[config.mk]
export PLATFORM = ihp-sg13g2
export DESIGN_NAME = interface_fifo
export DESIGN_NICKNAME = d
export VERILOG_FILES = /design/src/rtl/interface_fifo.sv
export SDC_FILE = /design/constraint.sdc
export NUM_CORES = 1
export LEC_CHECK = 0
export BUFFER_PORTS_ARGS = -buffer_cell sg13g2_buf_4
export CORE_MARGIN = 18
export CORE_UTILIZATION = 55
export CTS_CLUSTER_DIAMETER = 40
export DETAILED_ROUTE_END_ITERATION = 12
export PLACE_DENSITY = 0.85
export SYNTH_ARGS = -nofsm -noshare
export SYNTH_HDL_FRONTEND = slang
export SYNTH_SLANG_ARGS = --single-unit
[constraint.sdc]
create_clock -name clk -period 2.8 [get_ports clk]
set_input_delay 0.42 -clock clk [delete_from_list [all_inputs] [get_ports clk]]
set_output_delay 0.42 -clock clk [all_outputs]
set_load 0.01 [all_outputs]
[src/rtl/interface_fifo.sv]
// First-word-fall-through buffer with full/empty status and occupancy count.
// Optional sticky dropped-write detection is built when OVERRUN_DETECT_EN is defined.
module interface_fifo #(
  parameter int N = 8,
  parameter int W = 2
) (
  input  logic         clk,
  input  logic         reset,
  input  logic         wr,
  input  logic         rd,
  input  logic [N-1:0] data_in,
`ifdef OVERRUN_DETECT_EN
  input  logic         clr_ovr,
  output logic         overrun,
`endif
  output logic [N-1:0] data_out,
  output logic         status_flag,
  output logic         empty,
  output logic         full,
  output logic [W:0]   count
);

  localparam int         DEPTH   = 2 ** W;
  localparam logic [W:0] DEPTH_C = (W + 1)'(DEPTH);

  logic [N-1:0] mem_r [DEPTH];
  logic [W-1:0] wr_ptr_r;
  logic [W-1:0] rd_ptr_r;
  logic [W:0]   count_r;
  logic         empty_r;
  logic         full_r;
  logic [N-1:0] data_out_r;

  logic         wr_acc_s;
  logic         rd_acc_s;
  logic [W-1:0] rd_ptr_nxt_s;
  logic [W:0]   count_nxt_s;
  logic [N-1:0] head_nxt_s;

  assign wr_acc_s = wr & (~full_r | rd);
  assign rd_acc_s = rd & ~empty_r;

  // Next pointer, occupancy and head word; the head bypasses the array when
  // the word being written this cycle becomes the new head.
  always_comb begin
    rd_ptr_nxt_s = rd_ptr_r;
    count_nxt_s  = count_r;
    head_nxt_s   = '0;
    if (rd_acc_s) begin
      rd_ptr_nxt_s = rd_ptr_r + W'(1'b1);
    end else begin
      rd_ptr_nxt_s = rd_ptr_r;
    end
    if (wr_acc_s && !rd_acc_s) begin
      count_nxt_s = count_r + (W + 1)'(1'b1);
    end else if (rd_acc_s && !wr_acc_s) begin
      count_nxt_s = count_r - (W + 1)'(1'b1);
    end else begin
      count_nxt_s = count_r;
    end
    if (count_nxt_s == (W + 1)'(1'b0)) begin
      head_nxt_s = '0;
    end else if (wr_acc_s && (wr_ptr_r == rd_ptr_nxt_s)) begin
      head_nxt_s = data_in;
    end else begin
      head_nxt_s = mem_r[rd_ptr_nxt_s];
    end
  end

  // Storage array write port; contents are deliberately not reset.
  always_ff @(posedge clk) begin
    if (wr_acc_s) begin
      mem_r[wr_ptr_r] <= data_in;
    end
  end

  // Pointers, occupancy and registered status/head outputs.
  always_ff @(posedge clk) begin
    if (reset) begin
      wr_ptr_r   <= '0;
      rd_ptr_r   <= '0;
      count_r    <= '0;
      empty_r    <= 1'b1;
      full_r     <= 1'b0;
      data_out_r <= '0;
    end else begin
      if (wr_acc_s) begin
        wr_ptr_r <= wr_ptr_r + W'(1'b1);
      end
      rd_ptr_r   <= rd_ptr_nxt_s;
      count_r    <= count_nxt_s;
      empty_r    <= (count_nxt_s == (W + 1)'(1'b0));
      full_r     <= (count_nxt_s == DEPTH_C);
      data_out_r <= head_nxt_s;
    end
  end

`ifdef OVERRUN_DETECT_EN
  logic overrun_r;

  // Sticky dropped-write flag; a new drop outranks a simultaneous clear.
  always_ff @(posedge clk) begin
    if (reset) begin
      overrun_r <= 1'b0;
    end else if (wr && full_r && !rd) begin
      overrun_r <= 1'b1;
    end else if (clr_ovr) begin
      overrun_r <= 1'b0;
    end
  end

  assign overrun = overrun_r;
`endif

  assign data_out    = data_out_r;
  assign status_flag = ~empty_r;
  assign empty       = empty_r;
  assign full        = full_r;
  assign count       = count_r;

endmodule

* Yosys cells after proc, flatten, opt, wreduce, memory -nomap -nowiden *
Memories as Yosys holds them, arrays and structs flattened. A register that Yosys moved wholly into a read port is not among the register bits.
Index checks and enable logic that the tools add are counted.

word-level totals
  latch bits = 0
  output and inout port bits = 14
  logic and storage cells = 27
  ROM bits = 0
  memories = 1
  register bits after elaboration = 9
  memory bits (writable) = 32

memory list
  name   words  width  rd ports  clocked after Yosys merged registers in  wr ports  RTL line  source
  mem_r  4      8      1         1                                        1         26        logic [N-1:0] mem_r [DEPTH];

cells by class
  shifts and indexed selects = 0
  equal/unequal tests = 1
  $mul = 0
  reductions and logical operators = 6
  $lt $le $gt $ge = 0
  bitwise logic cells = 5
  add/subtract/negate cells = 4
  divide/modulo/power cells = 0
  mux-type cells = 5

operators by type and width
  kind                                               count
  2-to-1 mux 3 bit                                   2
  adder 2 x 1 -> 2 bit (second input constant)       2
  adder 3 x 1 -> 3 bit (second input constant)       1
  equality test 3 bit (second input constant)        1
  zero test 3 bit                                    1
  subtractor 3 x 1 -> 3 bit (second input constant)  1
  AND 1 bit                                          2
  logical AND 1 bit                                  2
  zero test 1 bit                                    2
  2-to-1 mux 1 bit                                   2
  2-to-1 mux 2 bit                                   1
  inverter 1 bit                                     2
  OR reduction 2 bit                                 1
  bitwise OR 1 bit                                   1

* Depth between registers and ports, before layout *
Gate-level depths: netlist of run 1.

  word-level depth = 9
  mapped depth = 7
  mapped depth without buffers = 5

* Worst setup path before layout of run 1 *
OpenSTA, ideal clock, no wires.

  kind = in2reg
  start = input port wr
  end = register data_out_r[0] (netlist: data_out[0]), read port of mem_r
  arrival = 1.133 ns
  cell stages on the path = 6
  slack = 1.528 ns
  cells stage by stage = buf_16 -> nor2b_2 -> and4_2 -> or3_2 -> a21oi_2 -> nor4_1

on the way
  longest elaborated chain between the ends = 7
  elaborated cells on any way between the ends = 8

ends and longest elaborated chain
  what                            RTL line  source
  start: declaration              9         input logic wr,
  AND 1 bit *                     40        assign wr_acc_s = wr & (~full_r | rd);
  zero test 1 bit                 56        end else if (rd_acc_s && !wr_acc_s) begin
  logical AND 1 bit               56
  2-to-1 mux 3 bit                56
  2-to-1 mux 3 bit *              54        if (wr_acc_s && !rd_acc_s) begin
  zero test 3 bit *               61        if (count_nxt_s == (W + 1)'(1'b0)) begin
  OR reduction 2 bit (no line) *  n/a
  end: declaration                32        logic [N-1:0] data_out_r;

Every way passes the cells marked *; elsewhere a longest branch is shown, timed or not.
A chain may end at the register's enable or synchronous reset.

* Worst setup path after layout of run 1 *
  start = input port rd
  end = register data_out_r[7] (netlist: data_out[7]), read port of mem_r

on the way
  longest elaborated chain between the ends = 8
  elaborated cells on any way between the ends = 12

ends and longest elaborated chain
  what                          RTL line  source
  start: declaration            10        input logic rd,
  bitwise OR 1 bit              40
  AND 1 bit                     40
  zero test 1 bit               56
  logical AND 1 bit             56
  2-to-1 mux 3 bit              56
  2-to-1 mux 3 bit              54
  zero test 3 bit               61
  OR reduction 2 bit (no line)  n/a

Several ways; a longest one is shown, not always the timed one.

==> results.md, run 1 <==
Critical path:
- The critical path is of the in -> reg type.
- For the worst setup path, the data arrival time is 1.69 ns.
- The type of element launching the critical path is an input port.
- The number of logic stages on the critical path including buffering is 7.
- The required time at the worst-slack endpoint is 2.88 ns.
- The number of buffers and inverters on the critical path is 2.
- The signal on the critical path passes through buf_4 -> nor2b_2 -> buf_1 -> xnor2_1 -> o21ai_1 -> a221oi_1 -> nor4_1.
- Across all register-to-register paths, the minimum setup slack is 1.20 ns.
- The count of cells along the worst register-to-register path is 6.
- The kind of cell adding the most delay to the critical path is compound AO/OA/AOI/OAI gates.
- Of all nets on the critical path, the largest fanout is 8.
- The worst setup path is captured at a register.
- The worst register-to-register path ends at data_out[7].
- The largest incremental delay on the critical path is 0.33 ns.
- The startpoint identified for the worst register-to-register timing path is rd_ptr_r[0].
- On the critical path, the stage with the largest delay is an instance of sg13g2_o21ai_1.

Synthesis:
- The average cell area after synthesis is 18.0 um2.
- Summing every instance area after synthesis gives 0.00501 mm2.
- In the synthesized netlist the dominant register cell turns out to be sg13g2_dfrbpq_1.
- In this run, distinct cell masters in the synthesized netlist total 33.
- Summing the sequential cell areas from Yosys gives 47.9% of the chip area.
- The count of state elements after synthesis is 49.
- Sorting the synthesized cells by how often they occur yields sg13g2_dfrbpq_1, sg13g2_mux2_1, sg13g2_nand2_1, sg13g2_a21oi_1, sg13g2_nor2b_1.
- Among all cell types in the netlist, the one instantiated most often is sg13g2_dfrbpq_1.
- After synthesis, the largest area contributor takes up 47.9% of total cell area.
- The total of warnings raised by yosys is 1.
- Ranked by total cell area, the synthesized netlist is headed by sg13g2_dfrbpq_1, sg13g2_mux2_1, sg13g2_a21oi_1.
- The cell count after synthesis came out at 279.
- The largest area contributor in the netlist is sg13g2_dfrbpq_1.

Finish:
- The post-route netlist has 12.2% of its cells at a drive strength greater than 1.
- The multi-input combinational cell area is 0.00233 mm2.
- From synthesis to final layout, the design area changed by 16.2%.
- The footprint of the flip-flops and latches is 0.00240 mm2.
- The post-layout utilization of the core is 64.8%.
- After filler insertion, the fill cell instance count of the layout stands at 453.
- 0 antenna diodes ended up in the layout.
- The final layout contains 376 nets.

Route:
- The average via count per standard cell is 6.01.
- The detail route stage leaves a number of antenna-violating nets equal to 0.
- Summed over all layers, the routed wires come to 8440 um.
- The wire length on Metal3 is 3790 um.
- The first TritonRoute pass finished after 4 iterations.
- The wire length on Metal4 is 446 um.
- The initial DRC count is 191.
- The wire length on Metal2 is 4170 um.
- The via count is 2,218.
- The routed wirelength normalized by instance count is 22.9 um.
- In the routed design, unresolved DRC markers number 0.

Global routing:
- The first global-routing pass estimated 14,000 um of wire.
- Entering global routing, the biggest net connects 9 pins.
- The number of global-route vias before repair is 2,288.
- The sum of overflow across all layers after global routing is 0.
- The overall track demand over capacity in global routing is 7.12%.
- The initial antenna violation count is 0.

Clocking:
- The maximum count of clock buffers along a single path is 2.
- The post-CTS repair timing setup buffer count is 0.
- The CTS tree is built.
- The clock latency on the worst-skew pair is 0.23 ns.
- The number of hold buffers added after CTS was 0.
- The clock tree root driver cell is sg13g2_buf_4.
- Clock-pin slew was measured on the worst setup and hold paths at 0.05 ns.
- In this run the number of H-tree levels came out at 3.
- The number of buffers inserted during clock tree synthesis is 9.
- The number of gates resized after CTS is 0.
- The number of sinks on the clock net is 49.

Timing:
- Setup violations remaining at the end of the flow were counted as 0.
- The total negative slack for setup checks is 0 ns.
- The max-slew violation count is 0.
- The slew at the pin with the worst max-slew slack is 0.557 ns.
- The number of failing hold endpoints at the final stage is 0.
- After layout, the minimum clock period comes to 1.61 ns.
- The largest clock skew in the final design is 0.00566 ns.
- The maximum operating frequency is 0.620 GHz.
- Setup repair after global routing left no endpoint under its margin.
- Headroom to the max-slew limit came out at 77.8%.
- The max-fanout violation count was 0.
- After layout, the worst setup slack is 1.19 ns.
- The ratio of final minimum period to clock period is 57.6%.

Placed design:
- Summed over all nets, the half-perimeter wirelength after detailed placement is 6550 um.
- The post-placement setup slack is 0.970 ns.
- The last weighted congestion value of the routability-driven placer is 0.475.
- The quantity of I/O buffers inserted on ports is 25.

Floorplan:
- The top-level I/O count is 26.
- The die outline height is 131 um.
- The well-tap cell count is 0.
- The area inside the core boundary is 0.00898 mm2.
- The row count is 25.
- The die covers 0.0173 mm2.
- Once the floorplan was initialized, standard cells occupied 55.8% of the core.
- From left edge to right edge, the die measures 131 um.

Power:
- The worst-case vdd ir drop is 0.00409 V.
- Total power for the finished layout comes to 2.08 mW.
- Dividing total power by cell area gives a power density of 357 mW/mm2.
- The analysis attributes to cell leakage a power of 229 nW.

Min path:
- The terminating pin of the worst hold path is mem_r[3][4].
- The worst hold path belongs to the class reg -> reg.
- The hold path startpoint is mem_r[3][4].
- Counting instances, the worst hold path has a depth of 1.

Job:
- The number of max-cap violations is 0.

Run status:
- The run finished with clean final reports.
flip-flops by register name, indices dropped and copies added, names as in the netlist:
name	count
mem_r	32
data_out	8
count	3
rd_ptr_r	2
wr_ptr_r	2
empty	1
full	1
metrics by stage:
stage / area [um2] / hold slack, ns / cells
detailed placement: 5650 / 0.309 / 353
CTS: 5820 / 0.326 / 369
floorplan: 5360 / 0.299 / 327
global placement: 5650 / 0.309 / 353
finish: 5820 / 0.325 / 369
global route: 5820 / 0.323 / 369
logic make-up after synthesis:
family | after synthesis | synth area share (%)
AO/OA/AOI/OAI | 55 | 11.6
XOR/XNOR | 9 | 2.61
buffers and inverters | 28 | 5.43
flip-flops | 49 | 47.9
multiplexers | 40 | 14.5
other | 1 | 0.145
AND/OR/NAND/NOR | 97 | 17.8
final cells by class:
type / instances / area share (%)
clock buffer: 9 / 2.25
clock inverter: 7 / 0.655
inverter: 5 / 0.468
multi-input combinational: 201 / 40.0
sequential: 49 / 41.3
tie: 49 / 6.11
timing repair buffer: 49 / 9.23
power by group:
| part | total (mW) | switching, mW | internal, mW |
|---|---|---|---|
| logic | 0.515 | 0.243 | 0.272 |
| clock network | 0.279 | 0.153 | 0.126 |
| registers | 1.29 | 0.0789 | 1.21 |
| total | 2.08 | 0.475 | 1.60 |
metal layers:
layer	part of all wire, %	track usage (%)	vias to the layer above
Metal1	-	-	1163
Metal2	49	18.8	975
Metal3	45	10.6	78
Metal4	5.3	0.138	2
Metal5	0.36	0	-
worst max path at each step:
stage	start	end	slack, ns
after floorplan	wr	data_out[0]	1.53
after global placement	rd	data_out[7]	1.07
after detailed placement	rd	data_out[7]	0.97
after CTS	rd	data_out[7]	1.23
after global routing	rd_ptr_r[0]	data_out[7]	1.00
final	rd	data_out[7]	1.19
cell usage in the layout (no fill, tap or decap):
cell type,count
sg13g2_or2_2,2
sg13g2_inv_1,12
sg13g2_nor2b_1,16
sg13g2_a221oi_1,9
sg13g2_nor4_2,1
sg13g2_nor4_1,9
sg13g2_xnor2_1,6
sg13g2_or3_2,2
sg13g2_nor2b_2,2
sg13g2_nor3_1,10
sg13g2_dfrbpq_1,49
sg13g2_nand3_1,12
sg13g2_nand4_1,2
sg13g2_a21oi_2,2
sg13g2_buf_1,24
sg13g2_a21oi_1,22
sg13g2_a22oi_1,9
sg13g2_o21ai_1,11
sg13g2_tiehi,49
sg13g2_or2_1,1
sg13g2_or4_1,1
sg13g2_xor2_1,3
sg13g2_nor2_1,8
sg13g2_mux2_1,40
sg13g2_and2_1,1
sg13g2_and4_2,1
sg13g2_a21o_1,2
sg13g2_nand2b_1,1
sg13g2_nand2_1,27
sg13g2_nor3_2,1
sg13g2_buf_4,34
No activity file was read; power rests on OpenSTA's default activity.
==> inputs of run 2 (changes only) <==
- clock period: 2.8 -> 1.5 ns (I/O delays scaled with it)
==> results.md, run 2 (same netlist as run 1, synthesis figures left out) <==
Global routing:
- Global routing used 7.59% of the available tracks across all layers.
- The initial antenna violation count came to 0.
- The first global-routing pass estimated 14,800 um of wire.
- The pin count of the biggest net entering global routing is 9.
- After global routing the overflow that remains totals 0.
- The number of global-route vias before repair is 2,382.

Clocking:
- TritonCTS built the clock tree.
- At the later pin of the worst-skew pair, clock insertion delay measures 0.24 ns.
- Clock-pin slew was measured on the worst setup and hold paths at 0.05 ns.
- In this run the number of H-tree levels came out at 3.
- The post-CTS repair timing setup buffer count is 0.
- The count of hold buffers inserted by post-cts repair is 0.
- The clock tree root driver cell is sg13g2_buf_4.
- The maximum count of clock buffers along a single path is 2.
- The number of clock buffers added by TritonCTS is 9.
- Post-CTS repair changed the size of 0 cells.
- The number of sinks on the clock net is 49.

Floorplan:
- For this design the top-level I/O count stands at 26.
- The overall die area is 0.0173 mm2.
- The floorplan has 25 rows.
- For this configuration, the core starts out at a cell density of 55.8%.
- The area inside the core boundary is 0.00898 mm2.
- In this run the horizontal extent of the chip is 131 um.
- The well-tap cell count is 0.
- In this run the vertical extent of the chip is 131 um.

Power:
- The fraction of power spent switching nets is 23.4%.
- The net switching component of the power is 0.917 mW.
- The total power density per cell area is 665 mW/mm2.
- The portion of total power attributed to combinational logic is 25.0%.
- Of the total power, the clock network draws 13.6%.
- Cell internal power was estimated by the tool at 3.01 mW.
- IR analysis of the VDD net gives a maximum drop of 0.00736 V.
- The leakage power of the design is 222 nW.
- Registers are responsible for 61.4% of the overall power.

Critical path:
- The slowest stage cell on the critical path is sg13g2_dfrbpq_1.
- STA classifies the critical path endpoint as a register.
- By startpoint and endpoint, the worst setup path is classified as reg -> reg.
- In this run the worst path has a maximum fanout of 8.
- Counting cells, the worst reg-to-reg path comes to 6.
- For flop-to-flop paths, the worst setup slack is 0.14 ns.
- The signal on the critical path passes through xor2_1 -> a21oi_1 -> o21ai_1 -> buf_1 -> a221oi_1 -> nor4_1.
- The number of buffers and inverters on the critical path is 1.
- The largest incremental delay on the critical path is 0.30 ns.
- The critical path crosses 6 cells after its start point.
- Broken down by cell family, the worst path's largest delay share belongs to flip-flops.
- The source of the critical timing path is rd_ptr_r[1].
- The capture point of the worst reg-to-reg path is data_out[7].
- Data on the critical path arrives at its endpoint at 1.42 ns.
- The reg-to-reg startpoint is rd_ptr_r[1].
- Following the worst setup path forward leads to its endpoint at data_out[7].
- The required time at the worst-slack endpoint is 1.56 ns.
- The type of element launching the critical path is a register.

Timing:
- The max-slew violation count came to 0.
- On the final layout, the worst hold slack is 0.142 ns.
- The minimum clock period after layout is 1.36 ns.
- The slew at the pin with the worst max-slew slack is 0.225 ns.
- Measured against its own limit, the worst slew margin works out to 91.0%.
- After layout, the worst path uses 91.0% of the clock period.
- The largest clock skew in the final design is 0.00742 ns.
- The number of failing hold endpoints at the final stage is 0.
- Setup repair after global routing left no endpoint under its margin.
- The max-fanout violation count is 0.
- Derived from the worst setup path, the maximum achievable clock frequency is 0.733 GHz.
- The total negative slack for setup checks is 0 ns.
- The setup violation total in the final timing report is 0.

Route:
- The total DRC errors in the routed layout is 0.
- The wire length on Metal3 is 3790 um.
- The average via count per standard cell is 6.18.
- The routed wirelength normalized by instance count is 23.6 um.
- The remaining antenna violation count after routing is 0.
- The routed wire length is 8900 um.
- The detailed router finished its first iteration with 196 violations.
- The first-pass iteration count of the detailed router is 4.
- In the final routing, the length of wire on Metal2 measures 4540 um.
- The routed design uses 559 um of Metal4 wire.
- The final route contains 2,335 vias.

Finish:
- The top register by number of flip-flops is mem_r.
- The top cell types in the final layout, fill and taps aside, are sg13g2_dfrbpq_1, sg13g2_tiehi, sg13g2_mux2_1.
- The layout-stage area growth over the synthesis result is 17.9%.
- The total number of nets in the final design is 385.
- The register with the most flip-flops in the layout has 32 of them.
- Cells with a size suffix above 1 make up 12.7% of the layout.
- The number of antenna diodes in the final layout is 0.
- Fill cells in the final layout number 464.
- The post-route cell area is 0.00590 mm2.
- The final cell count without fillers is 378.

Placed design:
- Counting tap cells, the placed design contains a total of 362 instances.
- The last weighted congestion value of the routability-driven placer is 0.476.
- Detailed placement ended at an HPWL of 6830 um.
- Summing all placed instances gives a cell area of 0.00574 mm2.
- Port buffering added 25 buffers.

Job:
- Max-cap violations in this run came to 0.

Run status:
- The run finished with clean final reports.

Min path:
- The worst min-delay path category is in -> reg.
==> run 2: worst min path at each step <==
stage,from,endpoint,depth (start not counted)
detailed placement,mem_r[3][5],mem_r[3][5],1
global placement,mem_r[3][3],mem_r[3][3],1
global route,reset,data_out[0],2
floorplan,mem_r[1][0],mem_r[1][0],1
CTS,reset,data_out[0],2
finish,reset,data_out[0],2
==> run 2: stage by stage <==
| step | power, mW | worst slack, ns | util [%] |
|---|---|---|---|
| 2_1_floorplan | 3.09 | 0.423 | - |
| 3_3_place_gp | 3.35 | 0.0931 | 63.9 |
| 3_5_place_dp | 3.41 | 0.0485 | 63.9 |
| 4_1_cts | 3.94 | 0.119 | 65.7 |
| 5_1_grt | 4.13 | 0.0141 | 65.7 |
| 6_report | 3.93 | 0.135 | 65.7 |
==> run 2: final cells by class <==
class,count,area [um2],area share (%)
clock buffers,9,131,2.21
tie cells,49,356,6.02
multi-input cells,201,2330,39.5
repair buffers,58,622,10.5
clock inverters,7,38.1,0.645
flip-flops and latches,49,2400,40.7
inverters,5,27.2,0.461
==> run 2: power by group through the flow <==
stage	Combinational (mW)	Clock, mW	Sequential, mW
2_1_floorplan	0.698	0	2.39
3_5_place_dp	0.972	0	2.44
6_report	0.983	0.532	2.41
5_1_grt	1.08	0.600	2.44
3_3_place_gp	0.931	0	2.42
4_1_cts	0.981	0.545	2.41
==> run 2: layer usage <==
metal	track usage, %	share of wire (%)	up-vias
Metal5	0	0.20	-
Metal4	0.0275	6.3	3
Metal3	11.2	43	103
Metal2	20.3	51	1044
Metal1	-	-	1185
==> inputs of run 3 (changes only) <==
- PLACE_DENSITY: 0.85 -> 0.78
==> results.md, run 3 (same netlist as run 1, synthesis figures left out) <==
Run status:
- The run finished with clean final reports.

Finish:
- The register with the most flip-flops in the layout has 32 of them.
- The layout-stage area growth over the synthesis result is 17.6%.
- The final cell count without fillers is 379.
- In the layout the commonest cells are sg13g2_dfrbpq_1, sg13g2_tiehi, sg13g2_mux2_1.
- The top register by number of flip-flops is mem_r.
- With fillers left out, the area of the finished cells amounts to 0.00589 mm2.
- The total number of nets in the final design is 386.
- The post-route netlist has 12.1% of its cells at a drive strength greater than 1.
- The number of antenna diodes in the final layout is 0.

Timing:
- The minimum clock period after layout is 1.34 ns.
- The worst pin sits at a relative slew slack of 90.7%.
- The max-slew violation count is 0.
- The setup violation total in the final timing report is 0.
- After layout, the worst path uses 89.2% of the clock period.
- Setup repair after global routing left no endpoint under its margin.
- For the pin with the worst max-slew slack, the measured transition is 0.234 ns.
- After routing, the total negative slack on setup checks comes to 0 ns.
- Between clock sinks in the finished design, the worst skew comes to 0.00529 ns.
- The max-fanout violation count was 0.
- The maximum operating frequency is 0.747 GHz.
- The number of failing hold endpoints at the final stage is 0.

Critical path:
- The element type at the critical path end is a register.
- The required time at the worst-slack endpoint is 1.58 ns.
- Of all nets on the critical path, the largest fanout is 8.
- The endpoint identified for the worst register-to-register timing path is data_out[3].
- The worst setup path is of the reg -> reg kind.
- The arrival time at the worst endpoint is 1.41 ns.
- Following the worst setup path forward leads to its endpoint at data_out[3].
- STA classifies the critical path startpoint as a register.
- The count of cells along the worst register-to-register path is 7.
- The most critical setup path has its startpoint at rd_ptr_r[1].
- The slack of the worst reg-to-reg path is 0.16 ns.
- In this run the critical register-to-register path is launched from rd_ptr_r[1].

Floorplan:
- The area inside the core boundary is 0.00898 mm2.
- The row count is 25.
- The floorplan step defined a die boundary enclosing 0.0173 mm2.
- From bottom edge to top edge, the die measures 131 um.
- In this run the horizontal extent of the chip is 131 um.
- The starting density of the core is 55.8%.
- Tap insertion was completed with 0 tapcells.
- For this design the top-level I/O count stands at 26.

Route:
- After detailed routing, the number of remaining DRC violations is 0.
- Dividing the detail-routed wire length by the instance count gives 23.1 um.
- The final route contains 2,234 vias.
- The remaining antenna violation count after routing is 0.
- The first detailed-routing pass ran for 5 iterations.
- In the routed layout, each cell is associated on average with a via count of 5.89.
- The routed wire length is 8760 um.
- The detailed router finished its first iteration with 274 violations.

Job:
- Max-cap violations in this run came to 0.

Placed design:
- Port buffering added 25 buffers.
- After legalization and detailed placement, the total HPWL measured 6730 um.
- The cell area after placement is 0.00572 mm2.
- The cell total after placement is 363.
- At the end of routability-driven placement, the weighted congestion stood at 0.462.

Power:
- VDD sags by at most 0.00586 V.
- The leakage power of the design is 223 nW.
- For this design the ratio of total power to cell area is 663 mW/mm2.

Clocking:
- The deepest level of the CTS H-tree is 3.
- After clock tree synthesis, the clock-pin slew on the worst setup and hold paths is 0.05 ns.
- The later pin in the worst-skew pair is clocked with a latency of 0.23 ns.
- After clock tree synthesis, the setup repair step added 0 buffers.
- For this design, the CTS-stage hold fixing added 0 buffers.
- The maximum count of clock buffers along a single path is 2.
- For this design, the sink count on the clock tree is 49.
- The number of buffers inserted during clock tree synthesis is 9.
- The clock tree root driver cell is sg13g2_buf_4.
- The CTS tree is built.
- The number of gates resized after CTS is 0.

Global routing:
- The overall track demand over capacity in global routing is 7.30%.
- The initial antenna violation count came to 0.
- The sum of overflow across all layers after global routing is 0.
- The number of global-route vias before repair is 2,262.
- Entering global routing, the biggest net connects 9 pins.
- The first global-routing pass estimated 14,100 um of wire.

Min path:
- The worst min-delay path category is in -> reg.
- The worst hold path begins at reset.
==> run 3: cell type report <==
class | instances | area [um2]
clock inverter | 7 | 38.1
timing repair buffer | 59 | 611
sequential | 49 | 2400
fill | 460 | 3090
clock buffer | 9 | 131
multi-input combinational | 201 | 2330
tie | 49 | 356
inverter | 5 | 27.2
==> run 3: report_power, final <==
part / switching [mW] / total [mW] / internal, mW
Combinational: 0.448 / 0.964 / 0.516
Sequential: 0.157 / 2.41 / 2.25
Clock: 0.299 / 0.535 / 0.235
==> run 3: worst max-delay path, cell delays in order (launching register included) <==
cell and delay, ns:
sg13g2_dfrbpq_1 0.29, sg13g2_buf_1 0.19, sg13g2_buf_1 0.15, sg13g2_mux2_1 0.14
sg13g2_nand2_1 0.07, sg13g2_a22oi_1 0.10, sg13g2_a221oi_1 0.06, sg13g2_nor4_1 0.18
==> run 3: how the worst min path moves through the flow <==
stage	depth (start not counted)	end	slack [ns]
6_report	2	data_out[1]	0.15
3_3_place_gp	1	mem_r[3][3]	0.31
2_1_floorplan	1	mem_r[1][0]	0.30
5_1_grt	2	data_out[1]	0.13
4_1_cts	2	data_out[1]	0.14
3_5_place_dp	1	mem_r[1][5]	0.31
==> run 3: layer usage <==
layer	GRT usage, %	wire length, um
Metal2	20.0	4620
Metal3	10.5	3730
Metal4	0	408
Metal5	0	0
==> run 3: stage by stage <==
step | power, mW | util (%) | hold WS, ns | setup slack [ns]
after CTS | 3.93 | 65.6 | 0.140 | 0.140
after global routing | 4.12 | 65.6 | 0.129 | 0.0454
after detailed placement | 3.39 | 63.7 | 0.310 | 0.0501
after floorplan | 3.09 | - | 0.299 | 0.423
final | 3.91 | 65.6 | 0.155 | 0.162
after global placement | 3.35 | 63.7 | 0.308 | 0.0791
